===== config.mk =====
export PLATFORM = asap7
export DESIGN_NAME = four_bit_adder_subtractor
export DESIGN_NICKNAME = d
export VERILOG_FILES = /design/src/rtl/four_bit_adder_subtractor.sv
export SDC_FILE = /design/constraint.sdc
export NUM_CORES = 1
export LEC_CHECK = 0
export ABC_AREA = 1
export BUFFER_PORTS_ARGS = -buffer_cell BUFx2_ASAP7_75t_R
export CAP_MARGIN = 20
export CORE_AREA = 1 1 5.1 5.3
export CORNER = BC
export CTS_BUF_LIST = BUFx8_ASAP7_75t_R
export CTS_CLUSTER_DIAMETER = 20
export DETAILED_ROUTE_END_ITERATION = 10
export DIE_AREA = 0 0 6.1 6.3
export GPL_ROUTABILITY_DRIVEN = 0
export PLACE_DENSITY = 0.82
export SYNTH_ARGS = -nofsm -noshare
export SYNTH_HDL_FRONTEND = slang
export SYNTH_SLANG_ARGS = --single-unit

===== constraint.sdc =====
# times in ps, capacitances in fF
create_clock -name clk -period 240 [get_ports clk]
set_input_delay 24 -clock clk [delete_from_list [all_inputs] [get_ports clk]]
set_output_delay 24 -clock clk [all_outputs]
set_load 2 [all_outputs]

===== src/rtl/four_bit_adder_subtractor.sv =====
// four_bit_adder_subtractor: registered 4-bit ripple-carry adder/subtractor with carry, overflow and zero flags
module four_bit_adder_subtractor (
  input  logic       clk,
  input  logic       rst_n,
  input  logic [3:0] A,
  input  logic [3:0] B,
  input  logic       subtract,
  input  logic       in_valid,
  output logic [3:0] Result,
  output logic       Cout,
  output logic       Overflow,
  output logic       Zero,
  output logic       out_valid
);
  logic [3:0] bx, s;
  logic [4:0] c;
  assign bx   = B ^ {4{subtract}};
  assign c[0] = subtract;
  for (genvar i = 0; i < 4; i++) begin : g_fa
    assign s[i]   = A[i] ^ bx[i] ^ c[i];
    assign c[i+1] = (A[i] & bx[i]) | (c[i] & (A[i] ^ bx[i]));
  end
  // Capture the chain output on accepted inputs; flags hold while idle
  always_ff @(posedge clk) begin
    if (!rst_n) begin
      Result    <= 4'b0000;
      Cout      <= 1'b0;
      Overflow  <= 1'b0;
      Zero      <= 1'b0;
      out_valid <= 1'b0;
    end else begin
      out_valid <= in_valid;
      if (in_valid) begin
        Result   <= s;
        Cout     <= c[4];
        Overflow <= c[3] ^ c[4];
        Zero     <= s == 4'b0000;
      end
    end
  end
endmodule


**Word-level counts from Yosys, hierarchy flattened**

Cells that the tools add are included.

- Reduce and logical (&&, ||, !) cells: 1
- Bitwise operators: 22

Operators by type and width:

| cell | count |
|---|---|
| $xor A1 B1 Y1 | 9 |
| $and A1 B1 Y1 | 8 |
| $logic_not A4 Y1 | 1 |
| $or A1 B1 Y1 | 4 |
| $xor A4 B4 Y4 | 1 |

- Register bits after elaboration: 8
- Output and inout port bits: 8
- Bits of input ports: 12

**Longest topological paths before layout**

Gate-level depths: netlist (run 1).

- Word-level depth: 11
- Mapped depth: 10

**Worst setup path after synthesis (run 1)**

Ideal clock, no wire load.

- Path kind: input -> register
- Start: input port B[1]
- End: register Zero
- Path slack: 19.7 ps
- Stages: 9
- Path buffers: 0
- Data arrival time: 209.3 ps
- Data required time: 229.0 ps
- Library setup time: 11.0 ps
- Path through: XNOR2x2 FAx1 INVx1 FAx1 FAx1 NAND2x1 NOR2x1 NAND2x1 AOI21x1

- Cells in the longest elaborated chain, start to end: 8
- Elaborated cells on any way between the ends: 11
- Classes of those cells: bitwise (10); reduce/logical (1)

RTL lines:

| element | line | text |
|---|---|---|
| start: declaration | 6 | `input logic [3:0] B,` |
| $xor A4 B4 Y4 * | 17 | `assign bx = B ^ {4{subtract}};` |
| $xor A1 B1 Y1 | 20, 21 |  |
| $and A1 B1 Y1 | 21 | `assign c[i+1] = (A[i] & bx[i]) \| (c[i] & (A[i] ^ bx[i]));` |
| $or A1 B1 Y1 | 21 |  |
| $and A1 B1 Y1 | 21 |  |
| $or A1 B1 Y1 | 21 |  |
| $xor A1 B1 Y1 | 20 | `assign s[i] = A[i] ^ bx[i] ^ c[i];` |
| $logic_not A4 Y1 * | 37 | `Zero <= s == 4'b0000;` |
| end signal: assignment | 29 | `Zero <= 1'b0;` |
| end signal: assignment | 37 |  |
| end: declaration | 12 | `output logic Zero,` |

Mark *: on every way between the ends. The rest lies on a longest branch, timed or not.
A chain may end at the register's enable or synchronous reset.

**Worst setup path in the final report (run 1)**

- Start: input port subtract
- End: register Zero

- Cells in the longest elaborated chain, start to end: 10
- Elaborated cells on any way between the ends: 19
- Classes of those cells: bitwise (18); reduce/logical (1)

RTL lines:

| element | line | text |
|---|---|---|
| start: declaration | 7 | `input logic subtract,` |
| $xor A4 B4 Y4 | 17 |  |
| $xor A1 B1 Y1 | 20, 21 |  |
| $and A1 B1 Y1 | 21 |  |
| $or A1 B1 Y1 | 21 |  |
| $and A1 B1 Y1 | 21 |  |
| $or A1 B1 Y1 | 21 |  |
| $and A1 B1 Y1 | 21 |  |
| $or A1 B1 Y1 | 21 |  |
| $xor A1 B1 Y1 | 20 |  |
| $logic_not A4 Y1 * | 37 |  |

Marked as above.

==> Implementation_results.wiki, run 1 <==
{| class="wikitable"
! Metric !! Value
|-
| Power density relative to cell area || 18900 nW/um^2
|-
| Post-synthesis xor/xnor area fraction || under 10%
|-
| Crit-path max FO || 3
|-
| Source-to-sink clock delay at the later pin of the worst-skew pair || 31 ps
|-
| Post-synthesis share of cell area spent on full adders, half adders and majority gates || 8.68%
|-
| Summed instance area of the synthesized netlist || 7.06 sq um
|-
| Yosys synthesis warning count || 1
|-
| Pwr Total || 0.000187 W
|-
| Core Box Area || ~16 sq um
|-
| Vert. Die Dim || around 6.3 microns
|-
| Gr usage total || under 10%
|-
| Worst slew margin relative to its limit || 84.7%
|-
| Detailed router's first-iteration violation count || 2
|-
| Number of H-tree branching levels || 1
|-
| Share of flip-flops with an asynchronous set or reset after synthesis || 0%
|-
| Fraction of the mapped netlist area in compound gates || 20.7%
|-
| Number of instances resized during post-cts repair || 0
|-
| Count of buffers inserted at the top-level ports || 19
|-
| Width of the chip || 6.10 microns
|-
| Final critical-path share of the clock period || between 80% and 90%
|-
| Cells after Synth || 58
|-
| Post-Place Cell Area || 9.35 sq um
|-
| Net switching fraction of the power || 26.1%
|-
| Number of clock buffers inserted by TritonCTS || 3
|-
| Mean instance size in the synthesized netlist || 0.122 sq um
|-
| Dominant synthesized flop cell || DFFHQNx1_ASAP7_75t_R
|-
| DIE AREA || approximately 38 sq um
|-
| Worst-path cell with the longest stage delay || FAx1_ASAP7_75t_R
|-
| Outcome || finished clean
|-
| Measured slew at the worst slew-check pin || 49.0 ps
|-
| Cell with the most instances after synthesis || INVx1_ASAP7_75t_R
|-
| Number of storage elements in the synthesis netlist || 8
|-
| Static leakage power || 5.63 nW
|-
| Final routed wire length divided by cell count || 0.955 microns
|-
| Cell type with the highest aggregate area in the netlist || DFFHQNx1_ASAP7_75t_R
|-
| Sequential-to-total area share from yosys stat || approximately 33%
|-
| Total nets after synthesis || 73
|-
| First-pass GRT wire length || 189 microns
|-
| Final setup violation count || 0
|-
| Final net count || 98
|-
| Sink Count || 8
|-
| Crit path launch type || primary input
|-
| Hold bufs inserted after CTS || 0
|-
| Site row count || 15
|-
| Class of the most critical setup path || in2reg
|-
| Unrepaired setup endpoints after global routing || no
|-
| Maximum number of pins on one net before global-route repair || 9
|-
| Antenna diode instance count || 0
|-
| Area share of the largest cell type after synthesis || about a third
|-
| Part of the power in the clock network || 40.0%
|-
| Hold/Removal Path Class || in2reg
|-
| Remaining number of nets flagged by the antenna check after routing || 0
|-
| Initial Util || 43.0%
|-
| Top cell types by occurrence after synthesis || INVx1_ASAP7_75t_R (16), DFFHQNx1_ASAP7_75t_R (8), AOI21x1_ASAP7_75t_R (6)
|-
| Simple-Gate Fraction of Synth Area || 14.0%
|-
| TritonCTS clock tree || built
|-
| Number of buffers on the longest clock path || 2
|-
| Distinct cells, synth || 16
|-
| Drc violations || 0
|-
| Vias after detailed routing || 490
|-
| Total detailed-routing wirelength || roughly 110 microns
|-
| Aggregate global routing overflow || 0
|-
| Maximum operating frequency || 4920 MHz
|-
| Maxcap violations || 0
|-
| Clk slew on worst S/H paths || 7 ps
|-
| Final period demand of the worst path || 203 ps
|-
| Final count of pins violating max slew || 0
|-
| Worst supply voltage drop on vdd || 0.00458 V
|-
| Cell Int Power || 0.000138 W
|-
| Largest clock skew in the final design || 0 ps
|-
| Combinational family with the most area after synthesis || compound AO/OA/AOI/OAI gates
|-
| Sequential group share of total power || 31.2%
|-
| Post-CTS setup-driven buffer insertion count || 0
|-
| Leading post-synthesis cells by cell area || DFFHQNx1_ASAP7_75t_R (33%), AOI21x1_ASAP7_75t_R (9.9%), INVx1_ASAP7_75t_R (9.9%)
|-
| Worst EP required || 267 ps
|-
| Crit path largest cell delay || 54 ps
|-
| Kind of end point of the critical path || flop
|-
| I/O Pins || 20
|-
| Layout cell share with drive strength beyond 1 || 44.4%
|-
| Synthesis-to-finish area growth || 39.9%
|-
| Most numerous cell on the critical path || FAx1_ASAP7_75t_R
|-
| Cell breakdown of the critical path || BUFx2, XNOR2x2, FAx1, INVx1, FAx1, FAx1, NAND2x1, NOR2x1, NAND2x1, AOI21x1
|-
| CTS root buffer || BUFx8_ASAP7_75t_R
|-
| Pre-antenna DRT Iters || 2
|-
| Arrival @ worst endpoint || 230 ps
|-
| Half-perimeter wire length of the detailed placement result || just over 90 microns
|-
| Portion of total power attributed to combinational logic || 28.9%
|-
| Vias in the first global route || 532
|-
| Via count normalized by instance count || 4.41
|-
| Power spent charging and discharging nets || around 0.00005 W
|-
| Hold violation count in the final report || 0
|-
| Final Cell Area || 9.87 sq um
|}
-- power groups by stage --
stage,Sequential [W],Combinational (W),Clock (W)
after CTS,0.0000582,0.0000544,0.0000750
final,0.0000582,0.0000539,0.0000746
after global placement,0.0000591,0.0000537,0
after detailed placement,0.0000592,0.0000542,0
after floorplan,0.0000590,0.0000394,0
after global routing,0.0000585,0.0000568,0.0000763
-- worst paths after layout --
path                     to  depth (start not counted)  slack (ps)  startpoint
setup / recovery       Zero                         10          37    subtract
hold / removal    out_valid                          2           9       rst_n
setup reg to reg  Result[2]                          3         157   Result[2]
hold reg to reg        Cout                          1          36        Cout
-- final cells by class --
cell class	instances	area (sq um)
Clock buffer	3	0.525
Fill cell	102	6.53
Inverter	18	0.860
Multi-Input combinational cell	31	3.72
Sequential cell	8	2.33
Tap cell	30	0.875
Timing Repair Buffer	21	1.56
-- registers in the layout, summed over array words and instances (netlist names) --
signal	count
Overflow	1
Zero	1
Result	4
Cout	1
out_valid	1
-- through the flow --
step | TNS (ps) | hold WS, ps | utilization, % | setup slack, ps | instances
global route | 0 | 9.59 | 60.2 | 29.3 | 111
detailed placement | -0.715 | 35.9 | 57.0 | -0.715 | 108
floorplan | 0 | 26.2 | - | 19.7 | 58
global placement | 0 | 35.3 | 57.0 | 0.488 | 108
CTS | 0 | 9.04 | 60.2 | 37.0 | 111
finish | 0 | 9.25 | 60.2 | 36.8 | 111
-- critical path: cells and delay by family --
| family | cells | cell delay, ps |
|---|---|---|
| compound gates | 1 | 7 |
| simple gates | 3 | 39 |
| xor+xnor | 1 | 28 |
| fa+ha+maj | 3 | 102 |
| buf+inv | 2 | 28 |
-- per-layer routing --
metal / wire length [microns] / up-vias / track usage [%]
M2: 35 / 248 / 6.69
M5: 8 / 0 / 3.70
M1: - / 209 / -
M7: 0 / - / 0
M6: 0 / 0 / 0
M3: 50 / 23 / 7.81
M4: 12 / 10 / 1.83
-- cells by family (layout without fill, tap and decap cells) --
| group | Yosys count | after routing |
|---|---|---|
| DFF | 8 | 8 |
| AOI/OAI and AO/OA | 14 | 14 |
| and+or+nand+nor | 10 | 10 |
| xor gates and xnor gates | 4 | 4 |
| buffers and inverters | 19 | 42 |
| adders and majority gates | 3 | 3 |
-- layout by cell type, fill, tap and decap left out --
cell / Yosys / layout
INVx3_ASAP7_75t_R: 1 / 1
AND2x2_ASAP7_75t_R: 2 / 2
AO21x1_ASAP7_75t_R: 5 / 5
FAx1_ASAP7_75t_R: 3 / 3
BUFx3_ASAP7_75t_R: 0 / 2
INVx4_ASAP7_75t_R: 1 / 1
XNOR2x2_ASAP7_75t_R: 3 / 3
OA211x2_ASAP7_75t_R: 1 / 1
AOI21x1_ASAP7_75t_R: 6 / 6
BUFx2_ASAP7_75t_R: 0 / 19
INVx1_ASAP7_75t_R: 16 / 16
NAND2x1_ASAP7_75t_R: 3 / 3
DFFHQNx1_ASAP7_75t_R: 8 / 8
NOR2x1_ASAP7_75t_R: 3 / 3
NAND2x2_ASAP7_75t_R: 2 / 2
OA21x2_ASAP7_75t_R: 2 / 2
XNOR2x1_ASAP7_75t_R: 1 / 1
BUFx8_ASAP7_75t_R: 0 / 3
Power figures use the tool's default switching activity.
==> inputs of run 2 (changes only) <==
clock period = 200 ps   (was 240 ps; I/O delays follow)
==> run 2 against run 1 <==
Die area unchanged. Register-to-register slack worse by 40 ps. Critical endpoint unchanged. Sequential share of layout area down 0.41 points. Design area up 1.8%. Worst setup slack worse by 21 ps. Cell count up 1.8%. Largest cell class unchanged. First-iteration DRC count up 100%. Combinational power up 21%. Clock power up 20%. Hold slack worse by 4.3 ps. Power up 20%. Clock skew unchanged.
==> Implementation_results.wiki, run 2 (synthesis gave the netlist of run 1 again) <==
{| class="wikitable"
! Metric !! Value
|-
| Hold bufs inserted after CTS || 0
|-
| Number of instances resized during post-cts repair || 0
|-
| Final count of pins violating max slew || 0
|-
| Site row count || 15
|-
| Final setup violation count || 0
|-
| TritonCTS clock tree || built
|-
| Storage cell area || between 2 and 2.5 sq um
|-
| Hold violation count in the final report || 0
|-
| Worst slew margin relative to its limit || between 80 and 90%
|-
| Count of buffers inserted at the top-level ports || 19
|-
| Hold/Removal Path Class || in2reg
|-
| Most common library cell in the layout ignoring fill and taps || BUFx2_ASAP7_75t_R
|-
| Cell breakdown of the critical path || BUFx2, XNOR2x2, FAx1, INVx1, FAx1, FAx1, NAND2x1, NOR2x1, NAND2x1, AOI21x1
|-
| CTS root buffer || BUFx8_ASAP7_75t_R
|-
| Post-CTS setup-driven buffer insertion count || 0
|-
| Static leakage power || 5.76 nW
|-
| Half-perimeter wire length of the detailed placement result || approximately 96 microns
|-
| Number of clock buffers inserted by TritonCTS || 3
|-
| Final net count || 100
|-
| Number of H-tree branching levels || 1
|-
| Core utilization of the finished layout || 61.2%
|-
| Synthesis-to-finish area growth || 42.3%
|-
| Vias in the first global route || 538
|-
| Layout Cells excl Fill || 113
|-
| Sink Count || 8
|-
| Area taken by multi-input logic gates || roughly 3.7 sq um
|-
| Final critical-path share of the clock period || 92.0%
|-
| Via count normalized by instance count || between 4 and 5
|-
| Total detailed-routing wirelength || 101 microns
|-
| Top reg by flops || Result
|-
| Width of the chip || 6.10 microns
|-
| Arrival @ worst endpoint || between 200 and 250 ps
|-
| Largest clock skew in the final design || 0 ps
|-
| Most numerous cell on the critical path || FAx1_ASAP7_75t_R
|-
| DIE AREA || 38.4 sq um
|-
| Number of inserted filler cells in the final layout || 96
|-
| Gr usage total || around 4.2%
|-
| Clk slew on worst S/H paths || 7 ps
|-
| Core Box Area || 16.4 sq um
|-
| Maxcap violations || 0
|-
| Number of buffers on the longest clock path || 2
|-
| Most used cells in the layout excluding fill and tap cells || BUFx2_ASAP7_75t_R (19), INVx1_ASAP7_75t_R (16), DFFHQNx1_ASAP7_75t_R (8)
|-
| Drc violations || 0
|-
| I/O Pins || 20
|-
| Remaining number of nets flagged by the antenna check after routing || 0
|-
| Initial Util || between 40% and 50%
|-
| Vert. Die Dim || 6.30 microns
|-
| Worst supply voltage drop on vdd || 0.00681 V
|-
| Antenna diode instance count || 0
|-
| First-pass GRT wire length || 193 microns
|-
| Worst EP required || about 230 ps
|-
| Unrepaired setup endpoints after global routing || no
|-
| Class of the most critical setup path || in2reg
|-
| Source-to-sink clock delay at the later pin of the worst-skew pair || 31 ps
|-
| Outcome || finished clean
|-
| Aggregate global routing overflow || 0
|-
| Largest register FFs || 4
|-
| Crit-path max FO || 3
|-
| Final period demand of the worst path || 184 ps
|-
| Maximum operating frequency || about 5400 MHz
|-
| Power density relative to cell area || 22400 nW/um^2
|-
| Layout cell share with drive strength beyond 1 || 45.8%
|-
| Vias after detailed routing || 463
|-
| Final routed wire length divided by cell count || 0.894 microns
|-
| Kind of end point of the critical path || flop
|-
| Worst-path cell with the longest stage delay || FAx1_ASAP7_75t_R
|-
| Crit path launch type || primary input
|-
| Maximum number of pins on one net before global-route repair || 9
|-
| Measured slew at the worst slew-check pin || 46.7 ps
|-
| Pre-antenna DRT Iters || 2
|-
| Number of placed instances with taps included || 110
|-
| Crit path largest cell delay || 50 ps
|-
| Detailed router's first-iteration violation count || 4
|}
## run 2: worst paths after layout
check,start,to,slack [ps],cells after the start
min reg2reg,Cout,Cout,36,1
min,rst_n,out_valid,5,2
max reg2reg,Result[2],Result[2],117,3
max,subtract,Zero,16,10
## run 2: critical path, delay by kind of cell
| kind | cells | cell delay (ps) |
|---|---|---|
| xor gates and xnor gates | 1 | 28 |
| and+or+nand+nor | 3 | 35 |
| adders and majority gates | 3 | 94 |
| AOI/OAI and AO/OA | 1 | 7 |
| buffers and inverters | 2 | 25 |
## run 2: layout make-up
class	count	area share, %
repair buffers	23	17.3
well taps	30	8.71
flip-flops and latches	8	23.2
clock buffers	3	5.22
multi-input cells	31	37.0
inverters	18	8.56
## run 2: where the power goes
group | total [W] | internal, W | leakage (nW) | switching (W)
Clock | 0.0000893 | 0.0000675 | 0.457 | 0.0000217
Combinational | 0.0000654 | 0.0000314 | 4.02 | 0.0000340
Sequential | 0.0000699 | 0.0000675 | 1.29 | 0.00000233
## run 2: per-layer routing
metal | routed length, microns | global-route usage (%)
M7 | 0 | 0
M3 | 44 | 7.16
M5 | 10 | 4.46
M2 | 27 | 6.19
M4 | 18 | 3.21
M6 | 0 | 0
## run 2: metrics by stage
stage	worst slack, ps	hold WS, ps	setup TNS [ps]	area, sq um	power [W]
floorplan	-6.36	22.2	-6.36	7.06	0.000118
global placement	-22.0	35.3	-35.1	9.52	0.000137
detailed placement	-24.0	35.6	-38.2	9.52	0.000137
CTS	14.2	4.81	0	10.0	0.000227
global route	5.70	4.69	0	10.0	0.000232
finish	16.1	4.99	0	10.0	0.000225
==> inputs of run 3 (changes only) <==
MAX_ROUTING_LAYER = M5   (was unset)
==> run 3 against run 2 <==
Flip-flop and latch count did not move. First-iteration DRC count rose to 2.5 times the previous value. Design area rose by 0.87%. Hold slack got worse by 0.12 ps. Non-clock buffer count rose by 1. Clock skew did not move.
==> Implementation_results.wiki, run 3 (synthesis gave the netlist of run 1 again) <==
{| class="wikitable"
! Metric !! Value
|-
| Crit-path max FO || 3
|-
| Worst Min Path Start || rst_n
|-
| Largest register FFs || 4
|-
| Post-CTS setup-driven buffer insertion count || 0
|-
| Layout Cells excl Fill || 114
|-
| Clk slew on worst S/H paths || ~7.5 ps
|-
| Final setup violation count || 0
|-
| Via count normalized by instance count || 4.12
|-
| Drc violations || 0
|-
| Core Box Area || 16.4 sq um
|-
| Length in cells of the worst reg-to-reg path || 3
|-
| Hold bufs inserted after CTS || 0
|-
| Detailed router's first-iteration violation count || 10
|-
| Maximum number of pins on one net before global-route repair || 9
|-
| Site row count || 15
|-
| End of the worst register-to-register path || Result[2]
|-
| I/O Pins || 20
|-
| TritonCTS clock tree || built
|-
| Hold/Removal Path Class || in2reg
|-
| Worst EP required || 227 ps
|-
| Final net count || about 100
|-
| Most common library cell in the layout ignoring fill and taps || BUFx2_ASAP7_75t_R
|-
| Class of the most critical setup path || in2reg
|-
| CTS root buffer || BUFx8_ASAP7_75t_R
|-
| Number of inserted filler cells in the final layout || slightly above 100
|-
| Outcome || finished clean
|-
| Final count of pins violating max slew || 0
|-
| Total detailed-routing wirelength || 102 microns
|-
| Number of H-tree branching levels || 1
|-
| Vias in the first global route || around 540
|-
| Count of buffers inserted at the top-level ports || 19
|-
| Largest clock skew in the final design || 0 ps
|-
| Worst supply voltage drop on vdd || 0.00556 V
|-
| Number of clock buffers inserted by TritonCTS || 3
|-
| Pre-antenna DRT Iters || 2
|-
| Aggregate global routing overflow || 0
|-
| Depth of the worst hold-timing path || 2
|-
| Synthesis-to-finish area growth || 43.6%
|-
| Initial Util || 43.0%
|-
| First-pass GRT wire length || roughly 200 microns
|-
| Top reg by flops || Result
|-
| Number of instances resized during post-cts repair || 0
|-
| Total length of routed M3 wires || about 50 microns
|-
| M4 Routed Length || between 10 and 15 microns
|-
| Unrepaired setup endpoints after global routing || no
|-
| Measured slew at the worst slew-check pin || between 40 and 50 ps
|-
| Hold violation count in the final report || 0
|-
| Area taken by multi-input logic gates || 3.72 sq um
|-
| Width of the chip || about 6.1 microns
|-
| Static leakage power || approximately 5.8 nW
|-
| DIE AREA || 38.4 sq um
|-
| Final period demand of the worst path || about 190 ps
|-
| M2 routed wirelength after detailed routing || 32 microns
|-
| Maximum operating frequency || between 5000 and 6000 MHz
|-
| Arrival @ worst endpoint || around 210 ps
|-
| Power density relative to cell area || 22400 nW/um^2
|-
| TNS Setup || 0 ps
|-
| Launching point of the worst reg2reg path || Result[2]
|-
| Most used cells in the layout excluding fill and tap cells || BUFx2_ASAP7_75t_R (19), INVx1_ASAP7_75t_R (16), DFFHQNx1_ASAP7_75t_R (8)
|-
| Storage cell area || 2.33 sq um
|-
| Layout cell share with drive strength beyond 1 || 46.4%
|-
| Final critical-path share of the clock period || 92.9%
|-
| Register-to-Register Setup Slack || approximately 120 ps
|-
| Worst slew margin relative to its limit || 85.3%
|-
| Kind of end point of the critical path || flop
|-
| Number of placed instances with taps included || 111
|-
| Vert. Die Dim || 6.30 microns
|-
| Maxcap violations || 0
|-
| Half-perimeter wire length of the detailed placement result || approximately 100 microns
|-
| Final routed wire length divided by cell count || roughly 0.9 microns
|-
| Crit path launch type || primary input
|-
| Gr usage total || 5.31%
|-
| Antenna diode instance count || 0
|-
| Vias after detailed routing || 470
|-
| Remaining number of nets flagged by the antenna check after routing || 0
|-
| Sink Count || 8
|-
| Endpoint with the worst hold slack || out_valid
|-
| Number of buffers on the longest clock path || 2
|-
| Source-to-sink clock delay at the later pin of the worst-skew pair || 31 ps
|}
[run 3: cell count changes in the layout (fill, tap and decap cells not counted), sizes merged]
cell  before  now
BUF       26   27
[run 3: metal layers]
layer  vias up  part of all wire, %  global-route usage [%]
M1         215                    -                       -
M2         225                   31                    7.10
M3          24                   49                    7.81
M4           6                   13                    2.52
M5           0                  4.9                    2.72
M6           0                    0                       -
M7           -                    0                       -
[run 3: power by group]
| group | total, W | leakage (nW) | internal [W] | switching, W |
|---|---|---|---|---|
| combinational | 0.0000685 | 4.09 | 0.0000339 | 0.0000346 |
| sequential | 0.0000698 | 1.29 | 0.0000675 | 0.00000228 |
| clock | 0.0000891 | 0.457 | 0.0000675 | 0.0000216 |
| total | 0.000227 | 5.83 | 0.000169 | 0.0000584 |
[run 3: final cells by class]
type | instances | area share, %
inverter | 18 | 8.49
timing repair buffer | 24 | 18.0
sequential | 8 | 23.0
multi-input combinational | 31 | 36.7
tap | 30 | 8.63
clock buffer | 3 | 5.18
[run 3: critical path, stage by stage]
cell and delay (ps):
BUFx2_ASAP7_75t_R 14, XNOR2x2_ASAP7_75t_R 28, FAx1_ASAP7_75t_R 17, INVx1_ASAP7_75t_R 12
FAx1_ASAP7_75t_R 28, FAx1_ASAP7_75t_R 51, NAND2x1_ASAP7_75t_R 16, NOR2x1_ASAP7_75t_R 10
NAND2x1_ASAP7_75t_R 10, AOI21x1_ASAP7_75t_R 7
[run 3: per-stage QoR]
stage,hold WS [ps],utilization [%],instance area [sq um],total power [W],setup WS (ps)
floorplan,22.2,-,7.06,0.000118,-6.36
global placement,35.2,58.6,9.61,0.000140,-23.8
detailed placement,35.5,58.6,9.61,0.000140,-26.0
CTS,4.86,61.8,10.1,0.000229,12.1
global route,5.20,61.8,10.1,0.000235,4.98
finish,4.87,61.8,10.1,0.000227,14.2
[run 3: worst max path at each step]
stage | start | to | slack [ps]
after floorplan | B[1] | Zero | -6
after global placement | subtract | Zero | -24
after detailed placement | subtract | Zero | -26
after CTS | subtract | Zero | 12
after global routing | subtract | Zero | 5
final | subtract | Zero | 14
